File: config.mk
export PLATFORM = asap7
export DESIGN_NAME = hamming_decode_engine
export DESIGN_NICKNAME = d
export VERILOG_FILES = /design/src/rtl/hamming_pack.sv /design/src/rtl/hamming_secded_fix.sv /design/src/rtl/hamming_decode_engine.sv
export SDC_FILE = /design/constraint.sdc
export NUM_CORES = 1
export LEC_CHECK = 0
export BUFFER_PORTS_ARGS = -buffer_cell BUFx2_ASAP7_75t_R
export CORE_MARGIN = 1.5
export CORE_UTILIZATION = 40
export CORNER = BC
export CTS_BUF_LIST = BUFx16f_ASAP7_75t_R
export DETAILED_ROUTE_END_ITERATION = 10
export HOLD_SLACK_MARGIN = 12.0
export PLACE_DENSITY = 0.58
export SETUP_SLACK_MARGIN = 2.0
export SLEW_MARGIN = 25
export SYNTH_ARGS = -nofsm -noshare
export SYNTH_HDL_FRONTEND = slang
export SYNTH_SLANG_ARGS = --single-unit
export TNS_END_PERCENT = 10
File: constraint.sdc
# times in ps, capacitances in fF
create_clock -name clk -period 910 [get_ports clk]
set_clock_uncertainty 5 [all_clocks]
set_input_delay 182 -clock clk [delete_from_list [all_inputs] [get_ports clk]]
set_output_delay 182 -clock clk [all_outputs]
set_load 2 [all_outputs]
File: src/rtl/hamming_pack.sv
// Shared SECDED definitions: decoder FSM states, status flag codes and parity positions.
package hamming_pack;

    typedef enum logic [2:0] {
        S_IDLE,
        S_RD_LO,
        S_RD_HI,
        S_CHK,
        S_WR_LO,
        S_WR_HI,
        S_DONE
    } dec_state_t;

    localparam logic [1:0] F_OK  = 2'b00;
    localparam logic [1:0] F_FIX = 2'b01;
    localparam logic [1:0] F_DBL = 2'b10;

    localparam int P1 = 1;
    localparam int P2 = 2;
    localparam int P4 = 4;
    localparam int P8 = 8;

    // Gathers the 11 data bits {b11..b1} from their Hamming positions.
    function automatic logic [10:0] cw_data(input logic [15:0] cw);
        return {cw[15:9], cw[7:5], cw[3]};
    endfunction

endpackage

File: src/rtl/hamming_secded_fix.sv
// Combinational SECDED check/correct for one 16-bit extended Hamming codeword.
module hamming_secded_fix
    import hamming_pack::*;
(
    input  logic [15:0] cw,
    output logic [15:0] fixed,
    output logic [1:0]  flag
);

    logic [3:0] syn;
    logic       par;

    // NOTE: every output gets a default at the top so no path through the block leaves a latch.
    always_comb begin
        syn   = '0;
        fixed = cw;
        flag  = F_OK;
        // NOTE: blocking '=' here; syn accumulates within one evaluation, unlike registered state.
        for (int i = 1; i < 16; i++) begin
            if (cw[i]) syn = syn ^ 4'(i);
        end
        par = ^cw;
        if (par) begin
            // syn==0 lands on bit 0, which is exactly the p0-only error case.
            fixed[syn] = ~cw[syn];
            flag       = F_FIX;
        end else if (syn != 4'd0) begin
            flag = F_DBL;
        end
    end

endmodule

File: src/rtl/hamming_decode_engine.sv
// Memory-to-memory SECDED decoder: reads codewords byte-wise, corrects/flags, writes data+status.
module hamming_decode_engine
    import hamming_pack::*;
#(
    parameter int SRC_BASE  = 30,
    parameter int DST_BASE  = 0,
    parameter int NUM_WORDS = 15,
    parameter int AW        = 8
) (
    input  logic          clk,
    input  logic          rst_n,
    input  logic          start,
    output logic          busy,
    output logic          done,
    output logic [AW-1:0] mem_addr,
    input  logic [7:0]    mem_rdata,
    output logic [7:0]    mem_wdata,
    output logic          mem_wen,
    output logic [7:0]    n_single,
    output logic [7:0]    n_double
);

    dec_state_t  state;
    logic [6:0]  k;
    logic [15:0] cw;
    logic [1:0]  flag_q;
    logic [15:0] fixed;
    logic [1:0]  flag;
    logic [10:0] fixed_data;

    hamming_secded_fix u_fix (
        .cw    (cw),
        .fixed (fixed),
        .flag  (flag)
    );

    assign fixed_data = cw_data(fixed);

    // Outputs are registered: each transition loads the address/data the next state presents.
    always_ff @(posedge clk or negedge rst_n) begin
        if (!rst_n) begin
            state     <= S_IDLE;
            k         <= '0;
            cw        <= '0;
            flag_q    <= F_OK;
            busy      <= 1'b0;
            done      <= 1'b0;
            mem_addr  <= '0;
            mem_wdata <= '0;
            mem_wen   <= 1'b0;
            n_single  <= '0;
            n_double  <= '0;
        end else begin
            // NOTE: non-blocking for all state; the default below keeps mem_wen a one-state strobe.
            mem_wen <= 1'b0;
            case (state)
                S_IDLE, S_DONE: begin
                    if (start) begin
                        state    <= S_RD_LO;
                        k        <= '0;
                        n_single <= '0;
                        n_double <= '0;
                        busy     <= 1'b1;
                        done     <= 1'b0;
                        mem_addr <= AW'(SRC_BASE);
                    end
                end
                S_RD_LO: begin
                    cw[7:0]  <= mem_rdata;
                    mem_addr <= AW'(SRC_BASE + 2 * int'(k) + 1);
                    state    <= S_RD_HI;
                end
                S_RD_HI: begin
                    cw[15:8] <= mem_rdata;
                    state    <= S_CHK;
                end
                S_CHK: begin
                    cw        <= fixed;
                    flag_q    <= flag;
                    if (flag == F_FIX && n_single != 8'hFF) n_single <= n_single + 8'd1;
                    if (flag == F_DBL && n_double != 8'hFF) n_double <= n_double + 8'd1;
                    mem_addr  <= AW'(DST_BASE + 2 * int'(k));
                    mem_wdata <= fixed_data[7:0];
                    mem_wen   <= 1'b1;
                    state     <= S_WR_LO;
                end
                S_WR_LO: begin
                    mem_addr  <= AW'(DST_BASE + 2 * int'(k) + 1);
                    mem_wdata <= {flag_q, 3'b000, cw[15:13]};
                    mem_wen   <= 1'b1;
                    state     <= S_WR_HI;
                end
                S_WR_HI: begin
                    if (int'(k) < NUM_WORDS - 1) begin
                        k        <= k + 7'd1;
                        mem_addr <= AW'(SRC_BASE + 2 * (int'(k) + 1));
                        state    <= S_RD_LO;
                    end else begin
                        busy  <= 1'b0;
                        done  <= 1'b1;
                        state <= S_DONE;
                    end
                end
                default: state <= S_IDLE;
            endcase
        end
    end

endmodule

==> results of run 1 <==
-- how the worst max path moves through the flow --
stage,endpoint,slack [ps],cells after the start
2_1_floorplan,k[6]$_DFFE_PN0P_,589,6
3_3_place_gp,k[6]$_DFFE_PN0P_,524,7
3_5_place_dp,k[6]$_DFFE_PN0P_,523,7
4_1_cts,k[6]$_DFFE_PN0P_,525,8
5_1_grt,k[6]$_DFFE_PN0P_,507,8
6_report,k[6]$_DFFE_PN0P_,520,8
-- through the flow --
step                hold WS (ps)  cell area (um2)  setup WS [ps]
floorplan                   31.9             67.8            589
global placement            33.9             71.2            524
detailed placement          34.2             71.2            523
CTS                         34.4             74.5            525
global route                36.0             75.1            507
finish                      34.3             75.1            520
-- routing by layer --
| layer | wire [um] | up-vias |
|---|---|---|
| M2 | 584 | 2761 |
| M1 | - | 1798 |
| M6 | 0 | 0 |
| M5 | 42 | 0 |
| M3 | 679 | 251 |
| M7 | 0 | - |
| M4 | 99 | 46 |
-- logic make-up after synthesis --
kind of cell	synth area share [%]
AO/OA/AOI/OAI	22.9
flip-flops	36.7
adder cells (fa/ha/maj)	0.403
AND/OR/NAND/NOR	22.1
XOR/XNOR	9.07
other	0.0672
buffers and inverters	8.76
-- state kept, by name, indices dropped and copies added, names as in the netlist --
name,cells
mem_wdata,8
state,3
mem_addr,8
n_single,8
done,1
k,7
flag_q,2
cw,16
mem_wen,1
n_double,8
busy,1
-- cells in the final DEF (no fill, tap or decap) --
cell type	Yosys	routed
AND2x2	18	18
AND3x1	38	38
AND4x1	3	3
AND4x2	1	1
AO21x1	57	57
AO221x1	9	9
AO221x2	2	2
AO22x1	4	4
AO32x1	4	4
AOI211x1	3	3
AOI21x1	9	9
BUFx16f	0	11
BUFx2	20	45
DFFASRHQNx1	63	63
INVx1	71	72
INVx2	0	4
INVx3	0	2
MAJx2	2	2
NAND2x1	23	23
NAND3x1	1	1
NOR2x1	24	24
NOR3x1	2	2
OA211x2	12	12
OA21x2	25	25
OAI21x1	9	9
OAI22x1	5	5
OR2x2	10	10
OR3x1	35	35
OR4x1	4	4
OR5x1	1	1
TIEHIx1	1	63
XNOR2x1	8	8
XNOR2x2	19	19
XOR2x1	1	1
XOR2x2	8	8
-- worst reg2reg max path, delay by kind of cell, from the launching register on --
kind	cells	stage delay, ps
AOI/OAI and AO/OA	1	9
and+or+nand+nor	5	206
DFF	1	87
buffers and inverters	2	67
-- area by class of cell --
| cell class | instances | area (um2) |
|---|---|---|
| Inverter | 71 | 3.11 |
| Multi-Input combinational cell | 337 | 35.5 |
| Timing Repair Buffer | 47 | 3.92 |
| Clock buffer | 9 | 2.89 |
| Tap cell | 92 | 2.68 |
| Clock inverter | 7 | 0.423 |
| Tie cell | 63 | 2.76 |
| Sequential cell | 63 | 23.9 |
| Fill cell | 823 | 82.5 |
==> impl_metrics.json, run 1 <==
{
  "overflow": 0,
  "routabilityCongestion": 0.535,
  "hp-class": "register to register",
  "hold_path_end": "mem_addr[3]$_DFFE_PN0P_",
  "min_period_over_period_pct": 42.9,
  "setup_viol": 0,
  "cts_hold_repair.buffers": 0,
  "remaining_drc_errors": 0,
  "die_area_um2": 248,
  "nets": 603,
  "root_buffer": "BUFx16f",
  "ys_async_sr_fraction_pct": 100,
  "critPathTopFamily": "simple AND/OR/NAND/NOR gates",
  "netlist.area_leader.share_pct": 36.7,
  "portBuffers": 45,
  "synth_most_common_cell": "INVx1",
  "synth_top_area_cell": "DFFASRHQNx1",
  "drive_above_1_share_pct": 26.6,
  "worstPathRequired_ps": 927,
  "top_usage_layer": "M2",
  "rsz0062_at_grt": "false",
  "grt_pass1_vias": 4409,
  "clock_latency_ps": 38,
  "grt_usage_pct": 6.97,
  "hold_depth": 1,
  "max_freq_mhz": 2560,
  "grt_pass1_wl_mm": 2.23,
  "hpwl_mm": 1.02,
  "drtAntennaViolNets": 0,
  "netlist_area_um2": 65.1,
  "routed_wl_mm": 1.41,
  "numCtsBuffers": 9,
  "dr.pass1.iters": 3,
  "holdCritStartpoint": "mem_addr[3]$_DFFE_PN0P_",
  "hold_viol": 0,
  "crit_top_cell": "INVx1",
  "tightest_slew_ps": 143,
  "synth_flop_cell": "DFFASRHQNx1",
  "core.rowCount": 46,
  "top_level_ports": 46,
  "start_kind": "register",
  "yosysSeqAreaShare_pct": 36.7,
  "fp.dieH_um": 15.8,
  "setup_tns_ps": 0,
  "yosys_register_bits": 63,
  "rr_endpoint": "k[6]$_DFFE_PN0P_",
  "drv_cap": 0,
  "postCtsSetupRepairBufs": 0,
  "slowest_delay_ps": 87,
  "report.final.slew_viol_count": 0,
  "fin_cells": 689,
  "cts.htree.levels": 3,
  "ys.warnings.count": 1,
  "period_needed_ps": 390,
  "antenna_cells": 0,
  "clock-sinks": 63,
  "startpoint": "state[1]$_DFFE_PN0P_",
  "post_drt_wl_per_cell_um": 2.04,
  "r2r-start": "state[1]$_DFFE_PN0P_",
  "fin_util_pct": 47.7,
  "synth_area_leaders": "DFFASRHQNx1 (37%), AO21x1 (7.7%), AND3x1 (5.1%)",
  "grtUsagem2_pct": 16.5,
  "status": "complete, no violations",
  "crit_chain": "INVx1, NAND2x1, AND4x1, OR2x2, INVx1, OR5x1, OR3x1, AOI21x1",
  "synth.avg_cell_area_um2": 0.130,
  "crit_type": "register to register",
  "r2r_slack_ps": 520,
  "slew_headroom_pct": 55.4,
  "slowest_stage": "DFFASRHQNx1",
  "grt_start_max_net_pins": 64,
  "arrival_ps": 408,
  "path_max_fanout": 20,
  "grtUsagem4_pct": 1.84,
  "initial_core_util_pct": 41.3,
  "post_cts_resized": 0,
  "cp-end-kind": "register",
  "vias_per_cell": 7.05,
  "cts_max_path_buffers": 2,
  "cts.clk_slew.worst_paths_ps": 8,
  "die_w_um": 15.8,
  "ys_types": 34,
  "synth_cells": 500,
  "worst-path-buf-inv": 2,
  "dp_cells": 671,
  "synthTopCellsByCount": "INVx1 (71), DFFASRHQNx1 (63), AO21x1 (57), AND3x1 (38), OR3x1 (35)",
  "tritoncts": "done",
  "vias": 4856,
  "synthToLayoutAreaGrowth_pct": 15.4,
  "r2r_cells": 8,
  "core_region_area_um2": 158,
  "drtIter0Drc": 131,
  "use_m3_pct": 13.7
}
Power of run 1 is left out: the tool's default activity adds up to more than one toggle a clock period on the data nets, which glitch-free logic cannot reach.
==> run 2: changes to the inputs <==
Settings changed: ABC_AREA set to 1, PLACE_DENSITY 0.58 to 0.61.
Clock period 910 ps to 340 ps, I/O delays scaled along.
==> run 2 against run 1 <==
Against the previous run: die area decreased by 0.77%; synthesized cell count unchanged; core utilization increased by 1.4 points; largest cell class unchanged; wire length decreased by 2.1%; synthesized area decreased by 0.96%; global-route usage increased by 0.097 points; cell area increased by 2.4%; sequential share of layout area decreased by 0.76 points; critical path depth increased by 3; worst setup slack got worse by 490 ps.
==> impl_metrics.json, run 2 <==
{
  "grt_usage_pct": 7.06,
  "synth_comb_area_leader": "compound AO/OA/AOI/OAI gates",
  "fill_cells": 848,
  "routed_wl_mm": 1.38,
  "core_region_area_um2": 157,
  "yosys.area_share.simple_pct": 23.7,
  "tritoncts": "done",
  "mostFrequentLayoutCell": "INVx1",
  "antenna_cells": 0,
  "synth_area_leaders": "DFFASRHQNx1 (37%), OAI21x1 (7.6%), INVx1 (6.5%)",
  "setup_tns_ps": 0,
  "postCtsSetupRepairBufs": 0,
  "routabilityCongestion": 0.577,
  "drv_cap": 0,
  "synth.avg_cell_area_um2": 0.129,
  "nets": 628,
  "clock-sinks": 63,
  "grt_start_max_net_pins": 64,
  "cp-end-kind": "register",
  "ys_async_sr_fraction_pct": 100,
  "rsz0062_at_grt": "false",
  "synth-compound-area-share_pct": 23.9,
  "cts_hold_repair.buffers": 0,
  "vias": 4650,
  "cts_max_path_buffers": 2,
  "overflow": 0,
  "remaining_drc_errors": 0,
  "start_kind": "register",
  "r2r_slack_ps": 32,
  "drtIter0Drc": 77,
  "drtAntennaViolNets": 0,
  "max_freq_mhz": 3240,
  "synthTopCellsByCount": "INVx1 (96), DFFASRHQNx1 (63), NOR2x1 (44), OAI21x1 (42), NAND2x1 (33)",
  "fp.dieH_um": 15.7,
  "initial_core_util_pct": 41.1,
  "arrival_ps": 326,
  "drive_above_1_share_pct": 27.0,
  "die_area_um2": 246,
  "ys_types": 32,
  "top_register": "cw",
  "report.final.slew_viol_count": 0,
  "die_w_um": 15.7,
  "vias_per_cell": 6.51,
  "hp-class": "input port to async pin",
  "largest_reg_flops": 16,
  "worstPathRequired_ps": 358,
  "post_drt_wl_per_cell_um": 1.93,
  "numCtsBuffers": 9,
  "grt_pass1_wl_mm": 2.20,
  "synth_top_area_cell": "DFFASRHQNx1",
  "grt_pass1_vias": 4338,
  "synth_most_common_cell": "INVx1",
  "synth_flop_cell": "DFFASRHQNx1",
  "yosys_register_bits": 63,
  "clock_latency_ps": 38,
  "period_needed_ps": 308,
  "netlist.area_leader.share_pct": 37.1,
  "status": "complete, no violations",
  "top_level_ports": 46,
  "dr.pass1.iters": 3,
  "synthToLayoutAreaGrowth_pct": 19.4,
  "synth_xor_area_share_pct": 7.28,
  "hold_viol": 0,
  "crit_type": "register to register",
  "yosysSeqAreaShare_pct": 37.1,
  "setup_viol": 0,
  "cts.clk_slew.worst_paths_ps": 8,
  "final_cell_mix": "INVx1 (96), DFFASRHQNx1 (63), TIEHIx1 (63), BUFx2 (45), NOR2x1 (44)",
  "min_period_over_period_pct": 90.7,
  "post_cts_resized": 0,
  "path_max_fanout": 16,
  "ys.warnings.count": 1,
  "fin_cells": 714,
  "portBuffers": 45,
  "hpwl_mm": 1.04,
  "tightest_slew_ps": 96.0,
  "synthAdderAreaFrac_pct": 0,
  "netlist_area_um2": 64.5,
  "cts.htree.levels": 3,
  "synth_cells": 500,
  "root_buffer": "BUFx16f",
  "dp_cells": 696,
  "slew_headroom_pct": 70.0,
  "core.rowCount": 46
}
==> run 2: changes by cell type after synthesis, sizes merged, moves of 10 or more <==
cell   delta
AO221    -11
INV      +28
AOI21    +18
AND2     +11
AO21     -35
NAND2    +14
XNOR2    -24
XOR2     +17
BUF      -17
OAI21    +33
NOR2     +24
OR2      -10
OR3      -32
==> run 2: metal layers <==
metal	part of all wire, %	vias to the layer above	wire length (um)	track usage [%]
M7	0	-	0	0
M6	0	0	0	0
M5	3.1	0	43	2.07
M4	8.0	45	110	2.51
M3	49	225	680	13.9
M2	39	2612	541	15.9
M1	-	1768	-	-
==> run 2: cells by family after synthesis <==
| kind of cell | after synthesis |
|---|---|
| AO/OA/AOI/OAI | 137 |
| XOR/XNOR | 29 |
| buffers and inverters | 110 |
| flip-flops | 63 |
| other | 1 |
| AND/OR/NAND/NOR | 160 |
==> run 2: path summary, 6_finish.rpt <==
check / from / end / cells past startpoint
min reg2reg: n_double[3]$_DFFE_PN0P_ / n_double[3]$_DFFE_PN0P_ / 1
max reg2reg: cw[5]$_DFFE_PN0P_ / cw[11]$_DFFE_PN0P_ / 11
max: cw[5]$_DFFE_PN0P_ / cw[11]$_DFFE_PN0P_ / 11
min: rst_n / n_single[3]$_DFFE_PN0P_ / 1
max in group asynchronous: rst_n / mem_wdata[7]$_DFFE_PN0P_ / 2
min in group clk: n_double[3]$_DFFE_PN0P_ / n_double[3]$_DFFE_PN0P_ / 1
==> run 2: layout make-up <==
type                            count  area, um2  share of cell area, %
Clock buffer                        9       2.89                   3.75
Clock inverter                      7      0.510                  0.663
Inverter                           99       4.37                   5.68
Multi-Input combinational cell    326       35.3                   45.9
Sequential cell                    63       23.9                   31.0
Tap cell                           92       2.68                   3.49
Tie cell                           63       2.76                   3.58
Timing Repair Buffer               55       4.53                   5.89
==> run 2: metrics by stage <==
stage / area, um2 / hold slack, ps / setup slack, ps / utilization, %
after global routing: 77.0 / 33.5 / 23.0 / 49.0
after CTS: 76.4 / 33.4 / 32.7 / 48.7
after detailed placement: 73.0 / 32.5 / 36.0 / 46.5
after floorplan: 67.2 / 31.2 / 46.6 / -
after global placement: 73.0 / 32.6 / 36.9 / 46.5
final: 77.0 / 32.7 / 31.6 / 49.0
==> run 2: worst max-delay path, stage by stage (launching register included) <==
cell and delay, ps:
DFFASRHQNx1 52, XOR2x1 25, XOR2x2 34, XOR2x2 28, NOR2x1 25, OAI21x1 17
AOI21x1 12, OAI21x1 12, NAND2x1 11, NOR2x2 31, OAI21x1 19, AOI21x1 13
Power of run 2 is left out for the same reason.
==> run 3: changes to the inputs <==
Settings changed: CTS_BUF_LIST BUFx16f_ASAP7_75t_R to unset, GPL_ROUTABILITY_DRIVEN set to 0.
==> run 3 against run 2 <==
Against the previous run: sequential cell count unchanged; die area unchanged; via count decreased by 0.69%; global-route usage about the same; worst setup slack improved by 1.5 ps; fmax increased by 0.49%; register-to-register slack improved by 2 ps; sequential share of layout area increased by 0.59 points; first-iteration DRC count decreased by 3.9%; wire length decreased by 0.51%; clock-buffer cell count increased by 4; hold slack got worse by 11 ps.
==> impl_metrics.json, run 3 (same netlist as run 2, synthesis figures left out) <==
{
  "status": "complete, no violations",
  "vias": 4618,
  "routed_wl_mm": 1.37,
  "crit_type": "register to register",
  "root_buffer": "BUFx4",
  "cts_hold_repair.buffers": 0,
  "min_period_over_period_pct": 90.2,
  "wl_m4_um": 99,
  "clock-sinks": 63,
  "max_freq_mhz": 3260,
  "report.final.slew_viol_count": 0,
  "tightest_slew_ps": 96.2,
  "arrival_ps": 336,
  "portBuffers": 45,
  "cts_max_path_buffers": 2,
  "postCtsSetupRepairBufs": 0,
  "slowest_stage": "DFFASRHQNx1",
  "hpwl_mm": 1.04,
  "rr_endpoint": "cw[11]$_DFFE_PN0P_",
  "largest_reg_flops": 16,
  "r2r_cells": 11,
  "grt_usage_pct": 7.07,
  "synthToLayoutAreaGrowth_pct": 17.1,
  "drv_cap": 0,
  "core.rowCount": 46,
  "cts.htree.levels": 3,
  "cts.clk_slew.worst_paths_ps": 16,
  "hp-class": "input port to async pin",
  "crit_top_cell": "OAI21x1",
  "drtAntennaViolNets": 0,
  "tritoncts": "done",
  "wl_m2_um": 551,
  "hold_viol": 0,
  "setup_viol": 0,
  "r2r_slack_ps": 33,
  "start_kind": "register",
  "r2r-start": "cw[5]$_DFFE_PN0P_",
  "top_register": "cw",
  "die_area_um2": 246,
  "core_region_area_um2": 157,
  "overflow": 0,
  "mostFrequentLayoutCell": "INVx1",
  "slew_headroom_pct": 70.0,
  "initial_core_util_pct": 41.1,
  "rsz0062_at_grt": "false",
  "numCtsBuffers": 9,
  "crit_chain": "XOR2x1, XOR2x2, XOR2x2, NOR2x1, OAI21x1, AOI21x1, OAI21x1, NAND2x1, NOR2x2, OAI21x1, AOI21x1",
  "remaining_drc_errors": 0,
  "grt_pass1_wl_mm": 2.20,
  "clock_latency_ps": 48,
  "post_drt_wl_per_cell_um": 1.92,
  "drive_above_1_share_pct": 27.0,
  "period_needed_ps": 307,
  "top_level_ports": 46,
  "fin_util_pct": 48.1,
  "path_max_fanout": 16,
  "fp.dieH_um": 15.7,
  "cp-end-kind": "register",
  "final_cell_mix": "INVx1 (96), DFFASRHQNx1 (63), TIEHIx1 (63), BUFx2 (45), NOR2x1 (44)",
  "antenna_cells": 0,
  "grt_pass1_vias": 4342,
  "grt_start_max_net_pins": 64,
  "die_w_um": 15.7,
  "wl_m3_um": 671,
  "nets": 628,
  "vias_per_cell": 6.47,
  "fill_cells": 866,
  "worstPathRequired_ps": 369,
  "slowest_delay_ps": 55,
  "post_cts_resized": 0,
  "dr.pass1.iters": 3,
  "setup_tns_ps": 0,
  "drtIter0Drc": 74
}
[run 3: changes by cell type in the layout (fill, tap and decap cells not counted)]
cell / delta
BUFx16f: -9
BUFx4: +9
INVx2: -4
BUFx8: +3
BUFx12: +1
[run 3: cell type report]
class,instances,area [um2],area share (%)
clock buffers,13,1.68,2.22
clock inverters,3,0.277,0.367
inverters,99,4.37,5.79
multi-input cells,326,35.3,46.8
flip-flops and latches,63,23.9,31.6
well taps,92,2.68,3.55
tie cells,63,2.76,3.65
repair buffers,55,4.53,6.01
[run 3: worst max-delay path by stage]
stage	from	end	slack (ps)
floorplan	cw[9]$_DFFE_PN0P_	n_double[0]$_DFFE_PN0P_	47
global placement	cw[5]$_DFFE_PN0P_	cw[11]$_DFFE_PN0P_	37
detailed placement	cw[5]$_DFFE_PN0P_	cw[11]$_DFFE_PN0P_	36
CTS	cw[5]$_DFFE_PN0P_	cw[11]$_DFFE_PN0P_	34
global route	cw[1]$_DFFE_PN0P_	mem_wdata[6]$_DFFE_PN0P_	22
finish	cw[5]$_DFFE_PN0P_	cw[11]$_DFFE_PN0P_	33
[run 3: routing by layer]
metal | track usage, % | up-vias | part of all wire (%)
M7 | 0 | - | 0
M6 | 0 | 0 | 0
M5 | 2.36 | 0 | 3.4
M4 | 2.27 | 48 | 7.2
M3 | 13.8 | 206 | 49
M2 | 16.0 | 2596 | 40
M1 | - | 1768 | -
[run 3: worst max-delay path: cells and delay by family, from the launching register on]
kind,cells,cell delay (ps)
AOI/OAI and AO/OA,5,73
DFF,1,55
xor gates and xnor gates,3,88
and+or+nand+nor,3,68
[run 3: per-stage QoR]
| step | hold WS (ps) | std cells | setup slack, ps | area, um2 |
|---|---|---|---|---|
| floorplan | 31.2 | 562 | 46.6 | 67.2 |
| CTS | 28.2 | 712 | 33.7 | 75.0 |
| global route | 19.9 | 714 | 21.8 | 75.5 |
| finish | 21.9 | 714 | 33.2 | 75.5 |
| detailed placement | 32.5 | 696 | 36.0 | 73.0 |
| global placement | 32.6 | 696 | 36.9 | 73.0 |
Power of run 3 is left out for the same reason.
